## src/rtl/pc_sequencer.sv

```systemverilog
// Program counter and run/halt/single-step control for the single-cycle MIPS core.
// Latency: next PC is combinational from the current state; pc_out updates one edge later.
// Halt: commit drops to 0 and PC, retire count and wrap pulse hold until the next step or run.
module pc_sequencer #(
  parameter int              PC_W          = 32,
  parameter logic [PC_W-1:0] RESET_PC      = '0,
  parameter logic [PC_W-1:0] LIMIT_DEFAULT = PC_W'(12),
  parameter int              CNT_W         = 16
) (
  input  logic              clock,
  input  logic              reset,
  input  logic              hold_in,
  input  logic              step_in,
  input  logic              branch_en,
  input  logic              zero_flag,
  input  logic [15:0]       imm16,
  input  logic              jump_en,
  input  logic [25:0]       jump_idx,
  input  logic              limit_we,
  input  logic [PC_W-1:0]   limit_data,
  output logic [PC_W-1:0]   pc_out,
  output logic [PC_W-1:0]   pc_plus4,
  output logic              commit,
  output logic              wrap_pulse,
  output logic [CNT_W-1:0]  retire_count,
  output logic [1:0]        mode
);

  typedef enum logic [1:0] {
    MODE_RUN  = 2'b00,
    MODE_HALT = 2'b01,
    MODE_STEP = 2'b10
  } mode_e;

  // Word alignment mask for the wrap limit, and the mask that keeps the
  // PC region bits above the 28-bit jump field.
  localparam logic [PC_W-1:0] ALIGN_MASK = {{(PC_W-2){1'b1}}, 2'b00};
  localparam logic [PC_W-1:0] LOW_MASK   = PC_W'(28'hFFF_FFFF);

  mode_e             state;
  mode_e             state_nxt;
  logic              hold_s1;
  logic              hold_s;
  logic              step_s1;
  logic              step_s2;
  logic              step_s3;
  logic              step_pulse;
  logic [PC_W-1:0]   limit;
  logic [PC_W-1:0]   pc_next;
  logic [PC_W-1:0]   br_offset;
  logic [PC_W-1:0]   jump_target;
  logic              is_wrap;

  // Two-flop synchronisers for the switch and button, plus an edge-detect flop on the button
  always_ff @(posedge clock) begin
    if (reset) begin
      hold_s1 <= 1'b0;
      hold_s  <= 1'b0;
      step_s1 <= 1'b0;
      step_s2 <= 1'b0;
      step_s3 <= 1'b0;
    end else begin
      hold_s1 <= hold_in;
      hold_s  <= hold_s1;
      step_s1 <= step_in;
      step_s2 <= step_s1;
      step_s3 <= step_s2;
    end
  end

  // A held button yields a single one-cycle pulse
  assign step_pulse = step_s2 & ~step_s3;

  // Run-control state register
  always_ff @(posedge clock) begin
    if (reset) begin
      state <= MODE_RUN;
    end else begin
      state <= state_nxt;
    end
  end

  // Run-control next state; a step request beats a simultaneous release of hold
  always_comb begin
    state_nxt = state;
    case (state)
      MODE_RUN:  if (hold_s) state_nxt = MODE_HALT;
      MODE_HALT: begin
        if (step_pulse)   state_nxt = MODE_STEP;
        else if (!hold_s) state_nxt = MODE_RUN;
      end
      MODE_STEP: state_nxt = hold_s ? MODE_HALT : MODE_RUN;
      default:   state_nxt = MODE_RUN;
    endcase
  end

  assign mode     = state;
  assign commit   = (state == MODE_RUN) || (state == MODE_STEP);
  assign pc_plus4 = pc_out + PC_W'(4);

  assign br_offset   = {{(PC_W-18){imm16[15]}}, imm16, 2'b00};
  assign jump_target = (pc_plus4 & ~LOW_MASK) | PC_W'({jump_idx, 2'b00});
  assign is_wrap     = (pc_out == limit);

  // Next-PC select: wrap beats jump beats taken branch beats sequential
  always_comb begin
    pc_next = pc_plus4;
    if (is_wrap) begin
      pc_next = RESET_PC;
    end else if (jump_en) begin
      pc_next = jump_target;
    end else if (branch_en && zero_flag) begin
      pc_next = pc_plus4 + br_offset;
    end
  end

  // PC, limit, wrap flag and retire counter; only committed cycles advance the PC side
  always_ff @(posedge clock) begin
    if (reset) begin
      pc_out       <= RESET_PC;
      limit        <= LIMIT_DEFAULT;
      wrap_pulse   <= 1'b0;
      retire_count <= '0;
    end else begin
      // The compare above still sees the old limit during the load cycle
      if (limit_we) begin
        limit <= limit_data & ALIGN_MASK;
      end
      if (commit) begin
        pc_out       <= pc_next;
        wrap_pulse   <= is_wrap;
        retire_count <= retire_count + CNT_W'(1);
      end
    end
  end

endmodule

```

## config.mk

```make
export PLATFORM = ihp-sg13g2
export DESIGN_NAME = pc_sequencer
export DESIGN_NICKNAME = d
export VERILOG_FILES = /design/src/rtl/pc_sequencer.sv
export SDC_FILE = /design/constraint.sdc
export NUM_CORES = 1
export LEC_CHECK = 0
export BUFFER_PORTS_ARGS = -buffer_cell sg13g2_buf_2
export CAP_MARGIN = 15
export CELL_PAD_IN_SITES_DETAIL_PLACEMENT = 0
export CELL_PAD_IN_SITES_GLOBAL_PLACEMENT = 1
export CORE_ASPECT_RATIO = 1.75
export CORE_MARGIN = 20
export CORE_UTILIZATION = 47
export DETAILED_ROUTE_END_ITERATION = 8
export HOLD_SLACK_MARGIN = 0.12
export PLACE_DENSITY_LB_ADDON = 0.1
export SYNTH_ARGS = -nofsm -noshare
export SYNTH_HDL_FRONTEND = slang
export SYNTH_SLANG_ARGS = --single-unit
export TNS_END_PERCENT = 20
```

## constraint.sdc

```tcl
create_clock -name clock -period 6.5 [get_ports clock]
set_input_delay 1.3 -clock clock [delete_from_list [all_inputs] [get_ports clock]]
set_output_delay 1.3 -clock clock [all_outputs]
set_load 0.005 [all_outputs]
```

==> metrics, run 1 <==
XOR/XNOR Fraction of Synth Area 0.123; # diodes 0; total die area roughly 42000 µm²; Yosys warnings 1; Slew @ Worst Pin around 0.54 ns; fin crit share 0.647; top cell type's share of synthesized area 0.326; register area share after synthesis 0.326; wire length on Metal2 about 16000 µm; crit path max fanout 6; TritonCTS clock tree built; Final Hold Violating Endpoints 0; endpoints failing setup 0; filler instances about 1600; chip height roughly 260 µm; post-synthesis compound-gate area fraction 0.147; vias in the first global route just under 7000; I/O pin count around 170; max-slew violation count 0; Metal4 wire len 1080 µm; first-pass GRT wire length ~47000 µm; worst hold path type reg2reg; Sinks on Clock Net 84; Row Count 56; Remaining Overflow, GRT 0; setup ws final ~2.3 ns; CTS Buffer Depth 2; main combinational cell family by area after synthesis simple AND/OR/NAND/NOR gates; library cells used by synthesis 40; Core Util, Final 0.572; postcts setup bufs 0; Die Wd 164 µm; DRC 0; Synth Cell Area about 13000 µm²; CTS Buf Count 17; simple-gate share of the synthesized area 0.282; Worst-path clk slew about 0.03 ns; H-tree level count 4; failing checks fanout limit; outcome complete, but fails checks; synthesized area per cell roughly 14 µm²; pre-CTS setup slack around 2.2 ns; Worst setup EP type output pin; Seq cells post-synth 84; WL Metal3 14100 µm; area grow syn2layout 18.3%; commonest non-fill, non-tap cell in the layout buf_2; total power approximately 1.5 mW; Tap Cells 0; Top Metal Used Metal5; post-synthesis cell type with the largest combined area dfrbpq_1; VDD IR max about 0.0034 V; Synth Flop Type dfrbpq_1; worst skew pair latency roughly 0.30 ns; core area around 26000 µm²; Worst Clk Skew around 0.0084 ns; nets 1247; post-cts repair resize count 0; cell total after placement about 1100; antenna-violating nets left 0; top post-synthesis cells by area dfrbpq_1 33%, xnor2_1 9.2%, nand2_1 5.5%; antenna violations before repair 0; RSZ-0062 raised after global routing no; Rel. slew slack 0.785; max-fanout violation count 1; share of post-route cells with drive strength above 1 0.162; TritonRoute pass-1 iters 4; Post-Layout Cell Count around 1200; routed via count ~6800; most frequent cells in the layout 159 x buf_2, 95 x nand2_1, 84 x dfrbpq_1, 84 x tiehi, 81 x nor2_1; setup_tns 0 ns; CP Data Required Time about 5.2 ns; Root Driver buf_8; Via-to-Cell Ratio around 5.8; initial drt markers ~420; Max Cap Violations 0; GP Congestion 0.534; Setup CP Type reg2out; Post-DP HPWL 25900 µm; Leakage approximately 750 nW; Routed WL per cell approximately 26 µm; Power per Cell Area approximately 100 nW/µm²; Worst setup SP type register; mux cell area share after synthesis 0.0188; Max Freq 238 MHz; GRT Util Overall 0.100; Starting Density 0.484; Post-Syn Instances about 900; pin count of the biggest net entering global routing 17; Post-CTS Hold Buffers 0; DRT Wirelength 31100 µm; post-route minimum period approximately 4.2 ns; port bufs around 160; Worst Path Arrival between 2 and 3 ns
through the flow:
stage,area [µm²],hold slack (ns)
after floorplan,13300,0.246
after global placement,14100,0.248
after detailed placement,14100,0.251
after CTS,14900,0.260
after global routing,14900,0.273
final,14900,0.257
path summary, 6_finish.rpt:
path / slack [ns] / end / cells past startpoint / startpoint
worst min register to register: 0.26 / hold_s$_SDFF_PP0_ / 1 / hold_s1$_SDFF_PP0_
worst max-delay path: 2.30 / pc_plus4[30] / 11 / pc_out[2]$_SDFFE_PP0P_
worst min-delay path: 0.26 / hold_s$_SDFF_PP0_ / 1 / hold_s1$_SDFF_PP0_
worst max register to register: 2.75 / pc_out[20]$_SDFFE_PP0P_ / 16 / pc_out[3]$_SDFFE_PP0P_
layout make-up:
| class | count | area [µm²] | share of cell area |
|---|---|---|---|
| multi-input combinational | 704 | 7210 | 0.482 |
| sequential | 84 | 4120 | 0.275 |
| timing repair buffer | 225 | 1920 | 0.129 |
| clock buffer | 17 | 749 | 0.0501 |
| tie | 88 | 639 | 0.0427 |
| inverter | 45 | 245 | 0.0164 |
| clock inverter | 12 | 65.3 | 0.00437 |
worst max-delay path: stages (launching register included):
cell	delay, ns
dfrbpq_1	0.24
and4_2	0.22
nand4_1	0.26
nor4_2	0.35
and4_1	0.29
and2_1	0.19
nand4_1	0.38
nor2_1	0.15
and2_1	0.14
nand2_1	0.07
xnor2_1	0.18
buf_2	0.13
metal layers:
metal	track usage	vias to the layer above
Metal1	-	3595
Metal2	0.251	3032
Metal3	0.159	143
Metal4	0.00171	2
Metal5	0	-
flip-flops by register name (all words and copies together), names as in the netlist:
signal and cells:
wrap_pulse 1, mode 2, step_s1 1, step_s2 1, retire_count 16, step_s3 1
hold_s 1, hold_s1 1, limit 30, pc_out 30
logic make-up (layout without fill, tap and decap cells):
family                 count (synthesis)  count (layout)
XOR/XNOR                             107             107
flip-flops                            84              84
multiplexers                          13              13
other                                  2              88
AO/OA/AOI/OAI                        185             185
buffers and inverters                133             299
AND/OR/NAND/NOR                      399             399
Yosys cell counts, types with 16 or more instances:
cell type / count
nand2_1: 95
dfrbpq_1: 84
nor2_1: 81
xnor2_1: 80
a21oi_1: 70
o21ai_1: 61
buf_1: 45
inv_1: 45
nand2b_1: 33
nand3_1: 32
and2_1: 27
xor2_1: 27
nor3_1: 26
a22oi_1: 25
buf_4: 25
nand4_1: 17
nor2b_1: 16
nor4_1: 16
where the power goes:
group | internal [mW] | switching, mW
clock network | 0.374 | 0.181
logic | 0.0979 | 0.131
registers | 0.729 | 0.0169
No activity file was read; power rests on OpenSTA's default activity.
==> run 2, diff against run 1 <==
ABC_AREA = 1   (was default)
CORE_UTILIZATION = 41   (was 47)
clock period = 4.1 ns   (was 6.5 ns; I/O delays follow)
==> run 2 against run 1 <==
Sequential power increased by 60%. Critical endpoint is now pc_plus4[31]. Synthesized cell count decreased by 9.4%. Non-clock buffer count decreased by 14. The flow still finishes with violations (fanout limit). Utilization decreased by 3.4 points. Cell count decreased by 4.3%. Combinational power increased by 50%. Count of clock-buffer cells in the layout unchanged. Critical path type unchanged. Setup slack got worse by 2.0 ns. Sequential share of layout area increased by 2.7 points. Design area decreased by 8.8%.
==> metrics, run 2 <==
pre-CTS setup slack 0.318 ns (-1.91 ns); synthesized area per cell 12.9 µm² (-6.1%); area taken by flip-flops and latches 4120 µm² (about the same); most frequent cells in the layout 159 x buf_2, 131 x inv_1, 100 x nand2_1; Worst setup SP type register; endpoints failing setup 0 (unchanged); worst skew pair latency 0.30 ns (about the same); I/O pin count 166 (unchanged); total die area 41300 µm² (-2.0%); hold path cells 1 (unchanged); antenna-violating nets left 0 (unchanged); Worst Clk Skew 0.0152 ns (+0.00675 ns); hold_sp step_s1$_SDFF_PP0_; # diodes 0 (unchanged); Setup CP Type reg2out; GRT Util Overall 0.0932 (-0.00722); Worst Path Arrival 2.96 ns (+0.06 ns); Post-Syn Instances 836 (-9.4%); Power per Cell Area 177 nW/µm² (+73%); Synth top cells by count 119 x inv_1, 100 x nand2_1, 87 x a21oi_1, 84 x dfrbpq_1, 80 x nor2_1; Max Cap Violations 0 (unchanged); H-tree level count 4 (unchanged); Die Wd 162 µm (-0.95%); top post-synthesis cells by area dfrbpq_1 38%, a21oi_1 7.3%, nand2_1 6.8%; antenna violations before repair 0 (unchanged); Worst-path clk slew 0.03 ns (about the same); Routed WL per cell 25.2 µm (-4.8%); filler instances 1596 (+0.44%); Row Count 55 (-1.8%); cell with the most instances after synthesis inv_1; crit path max fanout 7 (+1); post-route minimum period 3.78 ns; routed via count 6073 (-10%); Sinks on Clock Net 84 (unchanged); fin crit share 0.923; Tap Cells 0 (unchanged); critical path launch point pc_out[3]$_SDFFE_PP0P_; worst hold path type reg2reg; Synth Cell Area 10700 µm² (-15%); total power 2.41 mW (+57%); Post-Layout Cell Count 1124 (-4.3%); setup ws final 0.315 ns (-1.98 ns); register area share after synthesis 0.383 (+0.0572); Regs by FF count limit x30, pc_out x30, retire_count x16; library cells used by synthesis 33 (-18%); max-fanout violation count 1 (unchanged); max-slew violation count 0 (unchanged); Max Freq between 200 and 300 MHz; CTS Buf Count 17 (unchanged); Core Util, Final 0.538 (-0.0343); post-synthesis cell type with the largest combined area dfrbpq_1; area taken by multi-input logic gates 5580 µm² (-23%); reg2reg start pc_out[3]$_SDFFE_PP0P_; first-pass GRT wire length 42500 µm (-9.4%); commonest non-fill, non-tap cell in the layout buf_2; outcome complete, but fails checks; DRC 0 (unchanged); Slew @ Worst Pin 0.353 ns (-0.187 ns); DRT Wirelength 28300 µm (-8.9%); failing checks fanout limit; nets 1196 (-4.1%); worst reg-to-reg path cell count 32 (+16); area grow syn2layout 26.9%; Post-DP HPWL 24000 µm (-7.4%); Starting Density 0.424 (-0.0599); Remaining Overflow, GRT 0 (unchanged); pin count of the biggest net entering global routing 17 (unchanged); Seq cells post-synth 84 (unchanged); TritonRoute pass-1 iters 5 (+1); CP Data Required Time 3.28 ns (-1.92 ns); Via-to-Cell Ratio 5.40 (-6.3%); Synth Flop Type dfrbpq_1; share of post-route cells with drive strength above 1 0.182 (+0.0207); Leakage 780 nW (+4.0%); Worst setup EP type output pin; TritonCTS clock tree built; Rel. slew slack 0.859 (+0.0746); Yosys warnings 1 (unchanged); core area 25300 µm² (-2.9%); top cell type's share of synthesized area 0.383 (+0.0572); Final Hold Violating Endpoints 0 (unchanged); Root Driver buf_8; VDD IR max 0.00434 V (+29%); initial drt markers 235 (-44%); cell total after placement 1086 (-5.2%); GP Congestion 0.559 (+4.8%); CTS Buffer Depth 2 (unchanged); vias in the first global route 6123 (-12%); chip height 254 µm (-1.1%); port bufs 159 (unchanged)
run 2: changes by cell type after synthesis, sizes merged, moves of 16 or more:
cell,previous run,this run
a21oi,71,88
o21ai,61,77
and2,27,7
buf,88,38
xnor2,80,47
inv,45,121
run 2: repair_timing:
action	CTS	global route
hold endpoints to repair	0	0
setup endpoints to repair	1	4
setup buffers	1	8
hold buffers	0	0
pin swaps	0	2
gates resized for setup	0	2
run 2: cell type report:
cell class	count	area share
Clock buffer	17	0.0549
Multi-Input combinational cell	591	0.409
Sequential cell	84	0.302
Tie cell	88	0.0468
Timing Repair Buffer	211	0.133
Inverter	121	0.0486
Clock inverter	12	0.00479
run 2: path summary, 6_finish.rpt:
| check | slack (ns) | end |
|---|---|---|
| setup / recovery | 0.32 | pc_plus4[31] |
| hold / removal | 0.26 | step_s2$_SDFF_PP0_ |
| setup reg to reg | 0.75 | pc_out[31]$_SDFFE_PP0P_ |
| hold reg to reg | 0.26 | step_s2$_SDFF_PP0_ |
run 2: cell families (layout without fill, tap and decap cells):
group / after synthesis / in the layout / synth area share
AO/OA/AOI/OAI: 190 / 190 / 0.170
XOR/XNOR: 62 / 62 / 0.0838
buffers and inverters: 159 / 361 / 0.0961
flip-flops: 84 / 84 / 0.383
other: 2 / 88 / 0.00135
AND/OR/NAND/NOR: 339 / 339 / 0.266
run 2: report_power, final:
group | internal, mW | total (mW) | switching (mW)
clock network | 0.593 | 0.871 | 0.277
registers | 1.16 | 1.19 | 0.0322
logic | 0.141 | 0.344 | 0.203
total | 1.89 | 2.41 | 0.512
run 2: layer usage:
layer | vias up | routed length [µm] | track usage
Metal5 | - | 0 | 0
Metal4 | 0 | 793 | 0
Metal3 | 105 | 12700 | 0.149
Metal2 | 2692 | 14800 | 0.233
Metal1 | 3276 | - | -
run 2: stage by stage:
stage	hold WS, ns	TNS, ns	cell area, µm²
after floorplan	0.244	0	11400
after global placement	0.248	0	12800
after detailed placement	0.248	0	12800
after CTS	0.257	0	13600
after global routing	0.271	-0.0115	13600
final	0.256	0	13600
run 2: critical path: stages, from the launching register on:
cell	delay (ns)
dfrbpq_2	0.23
nand3_1	0.16
nor2_2	0.11
nand3_1	0.12
nor2_2	0.09
nand2_2	0.07
nor2_2	0.08
nand2_2	0.07
nor2_2	0.09
nand3_1	0.13
nand2b_2	0.15
nor3_2	0.11
inv_2	0.05
nor3_2	0.13
nand2_2	0.08
nor2_2	0.08
nand2_2	0.07
nor2_2	0.08
nand2_2	0.07
nor2_2	0.08
nand2_2	0.07
nor2_2	0.07
inv_1	0.07
nor3_2	0.11
nand2_1	0.08
xnor2_1	0.12
buf_2	0.10
==> run 3, diff against run 2 <==
PLACE_DENSITY = 0.79   (was default)
PLACE_DENSITY_LB_ADDON = default   (was 0.1)
==> run 3 against run 2 <==
Critical endpoint is now pc_plus4[30]. Critical path type unchanged. Largest cell class unchanged. Non-clock buffer count increased by 8. Utilization up 0.24 points. First-iteration DRC count is 17% higher. Register-to-register slack barely moved. Cell count is 0.71% higher. The flow still finishes with violations (fanout limit). Highest routed layer unchanged. Global-route usage is essentially flat.
==> metrics, run 3 (synthesized netlist as in run 2, its figures left out) <==
chip height 254 µm (unchanged); Slew @ Worst Pin 0.330 ns (-0.0227 ns); Pint 1.90 mW (about the same); Row Count 55 (unchanged); Worst setup SP type register; failing checks fanout limit; crit path max fanout 5 (-2); Root Driver buf_8; RR Endpoint pc_out[31]$_SDFFE_PP0P_; area taken by multi-input logic gates 5580 µm² (unchanged); Metal4 Usage GRT 0.00446 (+0.00446); Routed WL per cell 25.0 µm (-0.75%); fin crit share 0.945 (+0.0220); DRT Wirelength 28300 µm (about the same); Starting Density 0.424 (unchanged); initial drt markers 275 (+17%); commonest non-fill, non-tap cell in the layout buf_2; Max Freq 258 MHz (-2.3%); Die Wd 162 µm (unchanged); busiest grt layer Metal2; max-slew violation count 0 (unchanged); H-tree level count 4 (unchanged); total die area 41300 µm² (unchanged); Rel. slew slack 0.868 (+0.00907); vias in the first global route 6095 (-0.46%); filler instances 1611 (+0.94%); Final Hold Violating Endpoints 0 (unchanged); Power per Cell Area 176 nW/µm² (-0.37%); area taken by flip-flops and latches 4120 µm² (about the same); Worst Path Arrival 3.05 ns (+0.09 ns); TritonCTS clock tree built; Worst-path clk slew 0.03 ns (about the same); Leakage 774 nW (-0.74%); worst skew pair latency 0.30 ns (about the same); port bufs 159 (unchanged); Sinks on Clock Net 84 (unchanged); post-route minimum period 3.87 ns (+0.0903 ns); VDD IR max 0.00342 V (-21%); worst reg-to-reg path cell count 31 (-3.1%); Post-CTS Hold Buffers 0 (unchanged); first-pass GRT wire length 42200 µm (-0.59%); Remaining Overflow, GRT 0 (unchanged); antenna violations before repair 0 (unchanged); Post-DP HPWL 23900 µm (-0.52%); total power 2.41 mW (about the same); worst hold path type reg2reg; core area 25300 µm² (unchanged); Tap Cells 0 (unchanged); pre-CTS setup slack 0.348 ns (+0.0302 ns); endpoints failing setup 0 (unchanged); reg2reg start pc_out[2]$_SDFFE_PP0P_; most frequent cells in the layout 159 x buf_2, 131 x inv_1, 100 x nand2_1; CP Data Required Time 3.28 ns (about the same); Setup CP Type reg2out; antenna-violating nets left 0 (unchanged); # diodes 0 (unchanged); Regs by FF count limit x30, pc_out x30, retire_count x16; Switching Power 0.513 mW (+0.13%); FF-to-FF setup slack 0.74 ns (about the same); hold path cells 2 (+1); critical path launch point pc_out[2]$_SDFFE_PP0P_; Metal2 Use GR 0.232 (-0.00141); CTS Buf Count 17 (unchanged); GRT Util Overall 0.0927 (-0.000455); pin count of the biggest net entering global routing 17 (unchanged); switch share 0.213 (about the same); hold_sp hold_s$_SDFF_PP0_; Worst Clk Skew 0.00479 ns (-0.0104 ns); Metal3 Use GR 0.145 (-0.00400); max-fanout violation count 1 (unchanged); I/O pin count 166 (unchanged); GP Congestion 0.555 (-0.77%); routed via count 6033 (-0.66%); Worst Hold End mode[0]$_SDFFE_PP0P_; Clk pwr share 0.361 (about the same); sequential share of power 0.495 (about the same); DRC 0 (unchanged); TritonRoute pass-1 iters 4 (-1); outcome complete, but fails checks; area grow syn2layout 27.5%; nets 1204 (+0.67%); share of post-route cells with drive strength above 1 0.182 (-0.000406); setup ws final 0.225 ns (-0.0903 ns); Core Util, Final 0.540 (+0.00236); Via-to-Cell Ratio 5.33 (-1.4%); Max Cap Violations 0 (unchanged); Comb pwr share 0.144 (about the same); CTS Buffer Depth 2 (unchanged); Worst setup EP type output pin
==> run 3: area by class of cell <==
cell class	instances	area share
clock inverter	12	0.00477
sequential	84	0.301
inverter	121	0.0484
timing repair buffer	219	0.137
tie	88	0.0466
clock buffer	17	0.0547
multi-input combinational	591	0.408
==> run 3: per-stage QoR <==
step	hold slack [ns]	instance area (µm²)	setup TNS, ns	cells
5_1_grt	0.271	13700	-0.0689	1132
3_3_place_gp	0.249	12700	0	1085
2_1_floorplan	0.244	11400	0	922
6_report	0.257	13700	0	1132
4_1_cts	0.259	13600	0	1114
3_5_place_dp	0.251	12700	0	1085
==> run 3: worst max-delay path: stages (launching register included) <==
cell	delay, ns
dfrbpq_2	0.22
nand3_1	0.15
nor2_2	0.11
nand3_1	0.14
nor2_2	0.11
nand2_2	0.07
nor2_2	0.08
nand2_2	0.07
nor2_2	0.09
nand3_1	0.13
nand2b_2	0.16
nor3_2	0.13
inv_2	0.05
nor3_2	0.12
nand2_2	0.08
nor2_2	0.08
nand2_2	0.07
nor2_2	0.08
nand2_2	0.07
nor2_2	0.08
nand2_2	0.07
nor2_2	0.07
inv_1	0.07
nor3_2	0.10
xor2_1	0.22
buf_2	0.13
==> run 3: worst max path at each step <==
stage	depth (start not counted)	slack, ns	endpoint
after detailed placement	25	0.35	pc_plus4[30]
after global placement	25	0.41	pc_plus4[30]
after global routing	25	-0.04	pc_plus4[30]
after CTS	25	0.01	pc_plus4[30]
final	25	0.23	pc_plus4[30]
after floorplan	25	0.80	pc_plus4[30]
==> run 3: power groups by stage <==
stage               sequential [mW]  combinational (mW)  clock, mW
finish                         1.19               0.347      0.870
global route                   1.20               0.390      0.915
CTS                            1.19               0.345      0.880
detailed placement             1.20               0.343          0
global placement               1.20               0.342          0
floorplan                      1.19               0.225          0
==> run 3: routing by layer <==
metal,vias up,routed length [µm],share of wire
Metal2,2653,15000,0.53
Metal5,-,0,0
Metal4,0,703,0.025
Metal1,3281,-,-
Metal3,99,12600,0.45
==> run 3: what timing repair did <==
item                       CTS  global route
setup buffers                0            18
resized for setup            0             3
setup endpoints to repair    0             4
